<file path="config.mk">
export PLATFORM = ihp-sg13g2
export DESIGN_NAME = lsu
export DESIGN_NICKNAME = d
export VERILOG_FILES = /design/src/rtl/lake_pkg.sv /design/src/rtl/lsu_extend.sv /design/src/rtl/lsu.sv
export SDC_FILE = /design/constraint.sdc
export NUM_CORES = 1
export LEC_CHECK = 0
export BUFFER_PORTS_ARGS = -buffer_cell sg13g2_buf_2
export CORE_ASPECT_RATIO = 0.75
export CORE_MARGIN = 20
export CORE_UTILIZATION = 58
export DETAILED_ROUTE_END_ITERATION = 7
export PLACE_DENSITY = 0.88
export SLEW_MARGIN = 20
export SYNTH_ARGS = -nofsm -noshare
export SYNTH_HDL_FRONTEND = slang
export SYNTH_SLANG_ARGS = --single-unit
</file>
<file path="constraint.sdc">
create_clock -name i_clk -period 1.9 [get_ports i_clk]
set_input_delay 0.095 -clock i_clk [delete_from_list [all_inputs] [get_ports i_clk]]
set_output_delay 0.095 -clock i_clk [all_outputs]
set_load 0.03 [all_outputs]
</file>
<file path="src/rtl/lake_pkg.sv">
// Shared constants and types for the load/store unit.
package lake_pkg;

  // RISC-V load/store funct3 encodings
  localparam logic [2:0] F3_B  = 3'b000;
  localparam logic [2:0] F3_H  = 3'b001;
  localparam logic [2:0] F3_W  = 3'b010;
  localparam logic [2:0] F3_BU = 3'b100;
  localparam logic [2:0] F3_HU = 3'b101;

  // Memory port access formats
  localparam logic [2:0] FMT_BYTE = 3'b000;
  localparam logic [2:0] FMT_HALF = 3'b001;
  localparam logic [2:0] FMT_WORD = 3'b010;

  typedef enum logic [1:0] {IDLE, XFER, DONE} state_e;

  // Stores only exist for 000..010; loads additionally allow 100/101.
  function automatic logic illegal_f3(input logic we, input logic [2:0] f3);
    if (we) return f3[2] | (f3[1] & f3[0]);
    else    return (f3 == 3'b011) | (f3 == 3'b110) | (f3 == 3'b111);
  endfunction

endpackage

</file>
<file path="src/rtl/lsu_extend.sv">
// Final sign/zero extension of the assembled load value, selected by funct3.
module lsu_extend
  import lake_pkg::*;
(
  input  logic [2:0]  funct3_i,
  input  logic [31:0] data_i,
  output logic [31:0] data_o
);

  // Byte/half loads take only the low bits; word loads pass through
  always_comb begin
    data_o = data_i;
    case (funct3_i)
      F3_B:    data_o = {{24{data_i[7]}}, data_i[7:0]};
      F3_H:    data_o = {{16{data_i[15]}}, data_i[15:0]};
      F3_BU:   data_o = {24'h0, data_i[7:0]};
      F3_HU:   data_o = {16'h0, data_i[15:0]};
      default: data_o = data_i;
    endcase
  end

endmodule

</file>
<file path="src/rtl/lsu.sv">
// Load/store unit: one request at a time, aligned accesses go native,
// misaligned accesses are serialised into byte accesses and reassembled.
module lsu
  import lake_pkg::*;
#(
  parameter bit ALLOW_MISALIGNED = 1'b1
) (
  input  logic        i_clk,
  input  logic        i_rst,
  input  logic        i_req_valid,
  input  logic        i_req_we,
  input  logic [2:0]  i_req_funct3,
  input  logic [31:0] i_req_addr,
  input  logic [31:0] i_req_wdata,
  output logic        o_ready,
  output logic        o_done,
  output logic        o_fault,
  output logic [31:0] o_rdata,
  output logic [31:0] o_mem_addr,
  output logic [31:0] o_mem_w_data,
  output logic [2:0]  o_mem_fmt,
  output logic        o_mem_r_en,
  output logic        o_mem_w_en,
  input  logic [31:0] i_mem_r_data
);

  state_e      state_q, state_d;
  logic [31:0] addr_q, addr_d, wdata_q, wdata_d, asm_q, asm_d;
  logic [2:0]  f3_q, f3_d;
  logic        we_q, we_d, mis_q, mis_d, fault_q, fault_d;
  logic [1:0]  k_q, k_d, last_q, last_d;
  logic [1:0]  req_sm1;
  logic        req_mis, req_fault;
  logic [31:0] ext_data;

  lsu_extend u_ext (
    .funct3_i (f3_q),
    .data_i   (asm_q),
    .data_o   (ext_data)
  );

  // State and request registers; reset abandons any transfer in flight
  always_ff @(posedge i_clk) begin
    if (i_rst) begin
      state_q <= IDLE;
      addr_q  <= '0;
      wdata_q <= '0;
      asm_q   <= '0;
      f3_q    <= '0;
      we_q    <= 1'b0;
      mis_q   <= 1'b0;
      fault_q <= 1'b0;
      k_q     <= '0;
      last_q  <= '0;
    end else begin
      state_q <= state_d;
      addr_q  <= addr_d;
      wdata_q <= wdata_d;
      asm_q   <= asm_d;
      f3_q    <= f3_d;
      we_q    <= we_d;
      mis_q   <= mis_d;
      fault_q <= fault_d;
      k_q     <= k_d;
      last_q  <= last_d;
    end
  end

  // Next-state, request decode and all outputs; enables are killed during reset
  always_comb begin
    state_d = state_q;
    addr_d  = addr_q;
    wdata_d = wdata_q;
    asm_d   = asm_q;
    f3_d    = f3_q;
    we_d    = we_q;
    mis_d   = mis_q;
    fault_d = fault_q;
    k_d     = k_q;
    last_d  = last_q;

    // size-1 mask: byte 0, half 1, word 3
    case (i_req_funct3[1:0])
      2'b00:   req_sm1 = 2'd0;
      2'b01:   req_sm1 = 2'd1;
      default: req_sm1 = 2'd3;
    endcase
    req_mis   = |(i_req_addr[1:0] & req_sm1);
    req_fault = illegal_f3(i_req_we, i_req_funct3) | (req_mis & !ALLOW_MISALIGNED);

    o_ready      = 1'b0;
    o_done       = 1'b0;
    o_fault      = 1'b0;
    o_rdata      = '0;
    o_mem_addr   = '0;
    o_mem_w_data = '0;
    o_mem_fmt    = FMT_BYTE;
    o_mem_r_en   = 1'b0;
    o_mem_w_en   = 1'b0;

    case (state_q)
      IDLE: begin
        o_ready = 1'b1;
        if (i_req_valid) begin
          addr_d  = i_req_addr;
          wdata_d = i_req_wdata;
          f3_d    = i_req_funct3;
          we_d    = i_req_we;
          mis_d   = req_mis;
          fault_d = req_fault;
          asm_d   = '0;
          k_d     = '0;
          last_d  = req_mis ? req_sm1 : 2'd0;
          state_d = req_fault ? DONE : XFER;
        end
      end
      XFER: begin
        o_mem_r_en = !we_q;
        o_mem_w_en = we_q;
        if (mis_q) begin
          o_mem_addr = addr_q + {30'h0, k_q};
          o_mem_fmt  = FMT_BYTE;
          if (we_q) o_mem_w_data = {24'h0, wdata_q[{k_q, 3'b000} +: 8]};
          else      asm_d[{k_q, 3'b000} +: 8] = i_mem_r_data[7:0];
        end else begin
          o_mem_addr = addr_q;
          o_mem_fmt  = {1'b0, f3_q[1:0]};
          if (we_q) o_mem_w_data = wdata_q;
          else      asm_d = i_mem_r_data;
        end
        k_d = k_q + 2'd1;
        if (k_q == last_q) state_d = DONE;
      end
      DONE: begin
        o_done  = 1'b1;
        o_fault = fault_q;
        if (!fault_q && !we_q) o_rdata = ext_data;
        state_d = IDLE;
      end
      default: state_d = IDLE;
    endcase

    if (i_rst) begin
      o_ready    = 1'b0;
      o_done     = 1'b0;
      o_fault    = 1'b0;
      o_rdata    = '0;
      o_mem_r_en = 1'b0;
      o_mem_w_en = 1'b0;
    end
  end

endmodule

</file>
==> results of run 1 <==
## through the flow
stage	total power (uW)	area (um2)	setup WS, ps	setup TNS [ps]	util
final	5860	16600	92.0	0	0.825
after global placement	3840	14700	362	0	0.727
after CTS	5850	16500	21.2	0	0.821
after global routing	6030	16600	-31.6	-53.2	0.825
after floorplan	3650	12900	528	0	-
after detailed placement	3860	14700	283	0	0.728
## kinds of logic after synthesis
family / Yosys count / synth area share
AND/OR/NAND/NOR: 419 / 0.284
AO/OA/AOI/OAI: 201 / 0.158
flip-flops: 107 / 0.432
buffers and inverters: 106 / 0.0698
XOR/XNOR: 23 / 0.0275
multiplexers: 19 / 0.0284
other: 2 / 0.00120
## synth_stat cells, types with 2 or more instances
cell | instances | area [um2]
nand2_1 | 209 | 1520
a21oi_1 | 126 | 1140
dfrbpq_1 | 107 | 5240
nor2_1 | 67 | 486
buf_1 | 50 | 363
o21ai_1 | 45 | 408
and2_1 | 34 | 308
nand3_1 | 34 | 308
buf_2 | 32 | 290
nand2b_1 | 27 | 245
inv_1 | 20 | 109
xor2_1 | 20 | 290
mux2_1 | 19 | 345
a22oi_1 | 18 | 195
nand4_1 | 13 | 142
or3_1 | 10 | 127
a21oi_2 | 8 | 116
nor3_1 | 8 | 72.6
and3_1 | 4 | 50.8
a21o_1 | 3 | 38.1
and4_1 | 3 | 43.5
buf_8 | 3 | 70.8
nor4_2 | 3 | 65.3
xnor2_1 | 3 | 43.5
nor2b_1 | 2 | 18.1
## flip-flops by register name, summed over array words and instances (netlist names)
signal and count:
last_q 1, wdata_q 32, mis_q 1, k_q 2, addr_q 32, we_q 1
fault_q 1, f3_q 3, state_q 2, asm_q 32
## per-layer routing
metal,wire [um],track usage,part of all wire
Metal3,14300,0.194,0.43
Metal5,0,0,0
Metal2,16800,0.337,0.50
Metal4,2250,0.00616,0.067
## path summary, 6_finish.rpt
path / endpoint / slack [ps] / depth (start not counted)
worst min-delay path: addr_q[31] / 10 / 3
worst min register to register: asm_q[21] / 300 / 2
worst max register to register: addr_q[2] / 470 / 7
worst max-delay path: o_mem_addr[24] / 90 / 7
## area by class of cell
cell class | count | area [um2]
multi-input cells | 662 | 6050
flip-flops and latches | 107 | 5240
repair buffers | 368 | 3660
fillers | 785 | 3530
tie cells | 108 | 784
clock buffers | 17 | 749
inverters | 20 | 109
clock inverters | 5 | 27.2
## power by group
part,internal [uW],switching (uW),total [uW]
Clock,1270,644,1910
Sequential,3200,75.2,3270
Combinational,290,383,673
## worst max-delay path, cell delays in order, from the launching register on
cell and delay (ps):
dfrbpq_1 250, nand3_1 190, buf_1 140, nor4_2 240
nand3_1 200, or3_1 200, a21oi_2 70, buf_2 130
## timing repair
item	CTS	global route
setup endpoints to repair	9	26
endpoints found under the hold margin	65	0
hold buffers	66	0
gates resized for setup	0	3
setup buffers	1	9
pin swaps	1	5
==> metrics.md, run 1 <==
| Metric | Value |
|---|---|
| Result of the run | `complete, but fails checks` |
| Violated checks | `max-fanout violations` |
| Clock Tree Buf Depth | `2` |
| Number of violations of the max-capacitance limit | `0` |
| Power density normalized to cell area | `352 nW/um2` |
| CTS clock-pin slew for the worst setup and hold paths | `30 ps` |
| DRC marker count from the first detailed-route iteration | `576` |
| Crit path kind | `reg2out` |
| Hpwl dp | `24,600 um` |
| Total Die Area | `34,200 um2` |
| Final-report setup violation count | `0` |
| Core outline area | `20,100 um2` |
| Final routed DRC violation total | `0` |
| Syn Std Cell Area | `12,100 um2` |
| Max-slew violations | `0` |
| Average wire per cell in the routed design | `25.9 um` |
| Number of global-route vias before repair | `7,317` |
| TritonCTS clock tree | `built` |
| Number of antenna violations at the first check in global routing | `0` |
| Well Taps | `0` |
| Clock sinks | `107` |
| CTS H-tree depth | `4` |
| Seq/Total Area, Yosys | `0.432` |
| Detailed-route vias per instance | `5.78` |
| CP endpoint kind | `output pin` |
| Placer congestion estimate | `0.548` |
| Total CTS buffers | `17` |
| Mapped Cells | `877` |
| Pin count of the biggest net entering global routing | `17` |
| Top-Level Pins | `207` |
| Via count | `7,437` |
| Initial Util | `0.603` |
| Vert. Die Dim | `165 um` |
| Critical path launch point type | `flip-flop` |
| Cell Count, Final, Fillers Out | `1,287` |
| Number of max-fanout violations in the final report | `1` |
| Final hold slack | `12.2 ps` |
| Clock latency reported for the late side of the worst-skew pair | `300 ps` |
| Synthesized flop and latch total | `107` |
| Crit share post-route | `0.952` |
| Horizontal die dimension | `207 um` |
| Share of layout cells above drive strength 1 | `0.189` |
| Number of routed nets with antenna violations | `0` |
| Fmax achieved | `553 MHz` |
| Clock Tree Root | `buf_8` |
| Worst slew margin | `0.838` |
| Number of nets in the layout | `1,387` |
| Final worst path period need | `1810 ps` |
| Data arrival time of the worst path | `1710 ps` |
| Total congestion overflow after global routing | `0` |
| Worst IR Drop VDD | `0.00740 V` |
| Endpoint required time on the critical path | `1800 ps` |
| Startpoint of the worst setup timing path | `addr_q[10]` |
| Instance count after placement with tap cells included | `1,189` |
| Source of the worst register-to-register timing path | `state_q[1]` |
| Mapped Avg Cell Area | `13.8 um2` |
| Count of cell types in the netlist | `34` |
| I/O Buffers | `205` |
| Area growth from synthesis to layout | `36.9%` |
| Floorplan row count | `32` |
| Combined global-route utilization of all metal layers | `0.130` |
| Count of inserted antenna diode cells | `0` |
| Most frequent cells in the layout | `nand2_1, buf_2, a21oi_1, dfrbpq_1, tiehi` |
| Classification of the worst-slack hold path | `in2reg` |
| Startpoint of the worst hold path | `i_req_addr[31]` |
| Top fanout value on the critical path | `5` |
| Detailed-router iteration count before antenna repair | `5` |
| Final clock skew | `9.79 ps` |
| Yosys synthesis warning count | `1` |
| Hold Fails Final Rpt | `0` |
| Global-route wire length before repair | `50,700 um` |
| Worst Max-Slew Pin Slew | `405 ps` |
| DRT Wirelength | `33,400 um` |
| Top FF cell, synth | `dfrbpq_1` |
| Leakage power | `0.345 uW` |
Power figures use the tool's default switching activity.
==> inputs of run 2 (changes only) <==
- BUFFER_PORTS_ARGS: -buffer_cell sg13g2_buf_2 -> -buffer_cell sg13g2_buf_1
- CORE_MARGIN: 20 -> 18
==> metrics.md, run 2 (synthesized netlist as in run 1, its figures left out) <==
| Metric | Value |
|---|---|
| Biggest regs | `addr_q (32), asm_q (32), wdata_q (32)` |
| Via count | `7,382 (-0.74%)` |
| Detailed-route vias per instance | `5.75 (-0.43%)` |
| Fmax achieved | `549 MHz (-0.73%)` |
| CTS clock-pin slew for the worst setup and hold paths | `30 ps (about the same)` |
| Floorplan row count | `32 (unchanged)` |
| Violated checks | `max-fanout violations` |
| CP endpoint kind | `output pin` |
| Detailed-router iteration count before antenna repair | `5 (unchanged)` |
| Result of the run | `complete, but fails checks` |
| Area of the multi-input gates | `6050 um2 (unchanged)` |
| Routed Metal3 length | `14,300 um (unchanged)` |
| DRC marker count from the first detailed-route iteration | `456 (-21%)` |
| Initial Util | `0.603 (unchanged)` |
| Worst Max-Slew Pin Slew | `398 ps (-7.39 ps)` |
| Area growth from synthesis to layout | `33.5%` |
| Hold Path Depth | `3 (unchanged)` |
| DRT Wirelength | `32,300 um (-3.1%)` |
| Final clock skew | `7.65 ps (-2.14 ps)` |
| Startpoint of the worst setup timing path | `addr_q[9]` |
| Startpoint of the worst hold path | `i_req_addr[0]` |
| Leakage power | `0.350 uW (+1.4%)` |
| Count of inserted antenna diode cells | `0 (unchanged)` |
| Instance count after placement with tap cells included | `1,191 (+0.17%)` |
| Clock Tree Buf Depth | `2 (unchanged)` |
| Pin count of the biggest net entering global routing | `17 (unchanged)` |
| Horizontal die dimension | `203 um (-1.9%)` |
| Number of antenna violations at the first check in global routing | `0 (unchanged)` |
| Core outline area | `20,100 um2 (unchanged)` |
| Clock Tree Root | `buf_8` |
| Number of violations of the max-capacitance limit | `0 (unchanged)` |
| Commonest non-fill, non-tap cell in the layout | `buf_1` |
| TritonCTS clock tree | `built` |
| Crit share post-route | `0.959 (+0.00696)` |
| Final hold slack | `11.6 ps (-0.523 ps)` |
| Number of nets in the layout | `1,383 (-0.29%)` |
| Average wire per cell in the routed design | `25.2 um (-2.8%)` |
| Most frequent cells in the layout | `buf_1, nand2_1, a21oi_1, dfrbpq_1, tiehi` |
| CTS H-tree depth | `4 (unchanged)` |
| Number of max-fanout violations in the final report | `1 (unchanged)` |
| Classification of the worst-slack hold path | `in2reg` |
| Reg2Reg Depth | `7 (unchanged)` |
| CP bufs+invs | `3 (+1)` |
| Hold Fails Final Rpt | `0 (unchanged)` |
| Total congestion overflow after global routing | `0 (unchanged)` |
| Critical-path cell with the highest stage delay | `dfrbpq_1` |
| Hpwl dp | `23,300 um (-5.2%)` |
| Metal4 layer wire length in the routed design | `1690 um (-25%)` |
| Chain of cells forming the critical path | `nand3_1 > nor3_2 > nand3_1 > buf_4 > buf_1 > or3_1 > a21oi_2 > buf_1` |
| Max stage delay on crit path | `250 ps (about the same)` |
| Cell area after placement | `14,300 um2 (-2.5%)` |
| Final-report setup violation count | `0 (unchanged)` |
| Number of filler instances in the final layout | `828 (+5.5%)` |
| Top-Level Pins | `207 (unchanged)` |
| Combined global-route utilization of all metal layers | `0.130 (+0.000147)` |
| Total Die Area | `32,800 um2 (-4.3%)` |
| Final critical-path setup slack | `78.8 ps (-13.2 ps)` |
| Total CTS buffers | `17 (unchanged)` |
| Final non-filler cell area | `16,200 um2 (-2.5%)` |
| Number of global-route vias before repair | `7,309 (-0.11%)` |
| Well Taps | `0 (unchanged)` |
| Clock latency reported for the late side of the worst-skew pair | `300 ps (about the same)` |
| Final routed DRC violation total | `0 (unchanged)` |
| Power density normalized to cell area | `361 nW/um2 (+2.4%)` |
| Worst slew margin | `0.841 (+0.00295)` |
| Area of all sequential standard cells | `5240 um2 (unchanged)` |
| Share of layout cells above drive strength 1 | `0.0320 (-0.157)` |
| Family with the most delay on the worst path | `simple AND/OR/NAND/NOR gates` |
| Vert. Die Dim | `161 um (-2.4%)` |
| Critical path launch point type | `flip-flop` |
| Final worst path period need | `1820 ps (+13.2 ps)` |
| Crit path kind | `reg2out` |
| Data arrival time of the worst path | `1730 ps (+20 ps)` |
| Max-slew violations | `0 (unchanged)` |
| Number of routed nets with antenna violations | `0 (unchanged)` |
| Global-route wire length before repair | `49,800 um (-1.8%)` |
| Clock sinks | `107 (unchanged)` |
| Top fanout value on the critical path | `6 (+1)` |
| Number of cells on the critical path | `8 (+1)` |
| Post-place setup slack | `269 ps (-14.5 ps)` |
| Wl on Metal2 | `16,300 um (-2.9%)` |
| I/O Buffers | `205 (unchanged)` |
| Endpoint required time on the critical path | `1800 ps (about the same)` |
| Source of the worst register-to-register timing path | `mis_q` |
| Worst IR Drop VDD | `0.0143 V (+93%)` |
| Placer congestion estimate | `0.578 (+5.4%)` |
| Cell Count, Final, Fillers Out | `1,283 (-0.31%)` |
-- run 2: final cells by class --
cell class | instances | area share
Tie cell | 108 | 0.0484
Timing Repair Buffer | 364 | 0.200
Inverter | 20 | 0.00672
Sequential cell | 107 | 0.323
Clock inverter | 5 | 0.00168
Clock buffer | 17 | 0.0462
Multi-Input combinational cell | 662 | 0.373
-- run 2: worst reg2reg max path, stage by stage (launching register included) --
cell	delay [ps]
dfrbpq_1	250
buf_1	190
buf_1	200
buf_1	160
nand2_1	150
o21ai_1	140
nand3_1	140
a21oi_1	100
-- run 2: power breakdown --
| part | internal [uW] | switching (uW) | total [uW] |
|---|---|---|---|
| combinational | 263 | 377 | 640 |
| sequential | 3200 | 75.9 | 3270 |
| clock | 1270 | 670 | 1940 |
| total | 4730 | 1120 | 5850 |
-- run 2: per-stage QoR --
step / TNS [ps] / total power [uW] / util
2_1_floorplan: 0 / 3650 / -
3_3_place_gp: 0 / 3810 / 0.710
3_5_place_dp: 0 / 3830 / 0.710
4_1_cts: 0 / 5820 / 0.801
5_1_grt: -94.9 / 6020 / 0.804
6_report: 0 / 5850 / 0.804
-- run 2: timing repair --
item,in CTS,in global routing
pin swaps,1,3
setup buffers,1,5
hold buffers,64,0
endpoints found under the hold margin,64,0
cloned,0,0
resized for setup,0,8
setup endpoints to repair,8,57
-- run 2: worst paths after layout --
path | to | slack [ps]
hold / removal | addr_q[0] | 10
setup / recovery | o_mem_addr[26] | 80
setup reg to reg | asm_q[16] | 440
hold reg to reg | asm_q[12] | 300
-- run 2: metal layers --
metal,GRT usage,up-vias,share of wire
Metal5,0,-,0.000031
Metal3,0.204,278,0.44
Metal1,-,3683,-
Metal2,0.326,3419,0.50
Metal4,0.00551,2,0.052
==> inputs of run 3 (changes only) <==
- REMOVE_ABC_BUFFERS: unset -> 1
==> metrics.md, run 3 (synthesized netlist as in run 1, its figures left out) <==
| Metric | Value |
|---|---|
| Number of routed nets with antenna violations | `0 (unchanged)` |
| Worst slew margin | `0.845 (+0.00374)` |
| Hpwl dp | `23,300 um (-0.21%)` |
| Clock latency reported for the late side of the worst-skew pair | `290 ps (about the same)` |
| I/O Buffers | `205 (unchanged)` |
| Initial Util | `0.603 (unchanged)` |
| Top-Level Pins | `207 (unchanged)` |
| Number of antenna violations at the first check in global routing | `0 (unchanged)` |
| Final worst path period need | `1820 ps (-3.87 ps)` |
| Global-route wire length before repair | `49,300 um (-1.1%)` |
| Final standard cell utilization of the core | `0.805 (about the same)` |
| Horizontal die dimension | `203 um (unchanged)` |
| Critical-path cell with the highest stage delay | `nand4_1` |
| Number of global-route vias before repair | `7,258 (-0.70%)` |
| Source of the worst register-to-register timing path | `k_q[1]` |
| Chain of cells forming the critical path | `nand4_1 > nor3_2 > nand3_1 > buf_4 > buf_1 > or3_1 > a21oi_1 > buf_1` |
| Number of max-fanout violations in the final report | `1 (unchanged)` |
| Placer congestion estimate | `0.577 (-0.12%)` |
| Critical path launch point type | `flip-flop` |
| Crit share post-route | `0.957 (-0.00204)` |
| Average wire per cell in the routed design | `24.7 um (-1.9%)` |
| End of the worst register-to-register path | `asm_q[30]` |
| Hold Fails Final Rpt | `0 (unchanged)` |
| Hold Path Depth | `3 (unchanged)` |
| Commonest non-fill, non-tap cell in the layout | `buf_1` |
| R2r setup slk | `280 ps (-160 ps)` |
| Pin count of the biggest net entering global routing | `17 (unchanged)` |
| Area growth from synthesis to layout | `33.5% (about the same)` |
| Final clock skew | `8.47 ps (+0.823 ps)` |
| Final routed DRC violation total | `0 (unchanged)` |
| Data arrival time of the worst path | `1720 ps (about the same)` |
| Power density normalized to cell area | `359 nW/um2 (-0.46%)` |
| Number of nets in the layout | `1,385 (+0.14%)` |
| Total CTS buffers | `17 (unchanged)` |
| Total congestion overflow after global routing | `0 (unchanged)` |
| Clock sinks | `107 (unchanged)` |
| Clock Tree Buf Depth | `2 (unchanged)` |
| DRT Wirelength | `31,800 um (-1.8%)` |
| Count of inserted antenna diode cells | `0 (unchanged)` |
| Well Taps | `0 (unchanged)` |
| Worst IR Drop VDD | `0.00629 V (-56%)` |
| Violated checks | `max-fanout violations` |
| Top fanout value on the critical path | `6 (unchanged)` |
| Fmax achieved | `550 MHz (+0.21%)` |
| CP endpoint kind | `output pin` |
| Core outline area | `20,100 um2 (unchanged)` |
| Classification of the worst-slack hold path | `in2reg` |
| Number of filler instances in the final layout | `836 (+0.97%)` |
| Detailed-route vias per instance | `5.64 (-1.9%)` |
| Critical Path Sink | `o_mem_addr[31]` |
| Leakage power | `0.351 uW (+0.13%)` |
| Worst path most repeated cell | `buf_1` |
| Worst Max-Slew Pin Slew | `388 ps (-9.39 ps)` |
| Most frequent cells in the layout | `buf_1, nand2_1, a21oi_1, dfrbpq_1, tiehi` |
| Final-report setup violation count | `0 (unchanged)` |
| TritonCTS clock tree | `built` |
| Biggest regs | `addr_q (32), asm_q (32), wdata_q (32)` |
| CTS H-tree depth | `4 (unchanged)` |
| Share of layout cells above drive strength 1 | `0.0296 (-0.00238)` |
| Max-slew violations | `0 (unchanged)` |
| CTS clock-pin slew for the worst setup and hold paths | `30 ps (about the same)` |
| CP bufs+invs | `3 (unchanged)` |
| Floorplan row count | `32 (unchanged)` |
| Detailed-router iteration count before antenna repair | `5 (unchanged)` |
| Number of cells on the critical path | `8 (unchanged)` |
| Number of violations of the max-capacitance limit | `0 (unchanged)` |
| Crit path kind | `reg2out` |
| Clock Tree Root | `buf_8` |
| Endpoint required time on the critical path | `1800 ps (about the same)` |
| Max stage delay on crit path | `290 ps (+40 ps)` |
| DRC marker count from the first detailed-route iteration | `433 (-5.0%)` |
| Vert. Die Dim | `161 um (unchanged)` |
| Startpoint of the worst setup timing path | `addr_q[16]` |
| Via count | `7,252 (-1.8%)` |
| Result of the run | `complete, but fails checks` |
| Reg2Reg Depth | `7 (unchanged)` |
| Family with the most delay on the worst path | `simple AND/OR/NAND/NOR gates` |
| Combined global-route utilization of all metal layers | `0.129 (-0.00119)` |
| Total chip power | `5830 uW (-0.45%)` |
| Total Die Area | `32,800 um2 (unchanged)` |
[run 3: where the power goes]
part / internal, uW / switching (uW)
Clock: 1270 / 649
Combinational: 261 / 376
Sequential: 3200 / 73.5
[run 3: per-stage QoR]
step	worst slack [ps]	area, um2	cells	hold WS (ps)	TNS [ps]
floorplan	-142	12200	897	148	-3130
global placement	327	14300	1193	262	0
detailed placement	303	14300	1193	265	0
CTS	26.6	16200	1279	7.06	0
global route	-61.2	16200	1285	13.8	-310
finish	82.6	16200	1285	32.5	0
[run 3: area by class of cell]
cell class / instances / area, um2 / area share
clock buffer: 17 / 749 / 0.0462
clock inverter: 5 / 27.2 / 0.00168
inverter: 20 / 109 / 0.00672
multi-input combinational: 662 / 6050 / 0.373
sequential: 107 / 5240 / 0.323
tie: 108 / 784 / 0.0484
timing repair buffer: 366 / 3250 / 0.200
[run 3: worst min path at each step]
stage                    startpoint          end  slack, ps
global placement    i_req_wdata[24]  wdata_q[24]        260
CTS                  i_req_wdata[9]   wdata_q[9]          7
global route               i_req_we         we_q         10
finish              i_req_funct3[0]      f3_q[0]         30
floorplan                     i_rst    addr_q[0]        150
detailed placement  i_req_wdata[31]  wdata_q[31]        270
[run 3: repair_timing]
| action | 4_1_cts | 5_1_grt |
|---|---|---|
| setup buffers | 1 | 6 |
| endpoints found under the hold margin | 63 | 0 |
| resized for setup | 0 | 5 |
| setup endpoints to repair | 8 | 40 |
| pin swaps | 1 | 3 |
| hold buffers | 63 | 0 |
[run 3: worst reg2reg max path: stages, from the launching register on]
cell and delay, ps:
dfrbpq_1 240, buf_1 180, buf_1 260, nand2_1 220
buf_1 190, a21oi_2 190, nand3_1 130, a21oi_1 100
[run 3: metal layers]
metal / vias up / share of wire / track usage / wire length, um
Metal1: 3692 / - / - / -
Metal2: 3267 / 0.52 / 0.334 / 16600
Metal3: 286 / 0.42 / 0.193 / 13500
Metal4: 7 / 0.052 / 0.00523 / 1640
Metal5: - / 0.0014 / 0 / 45
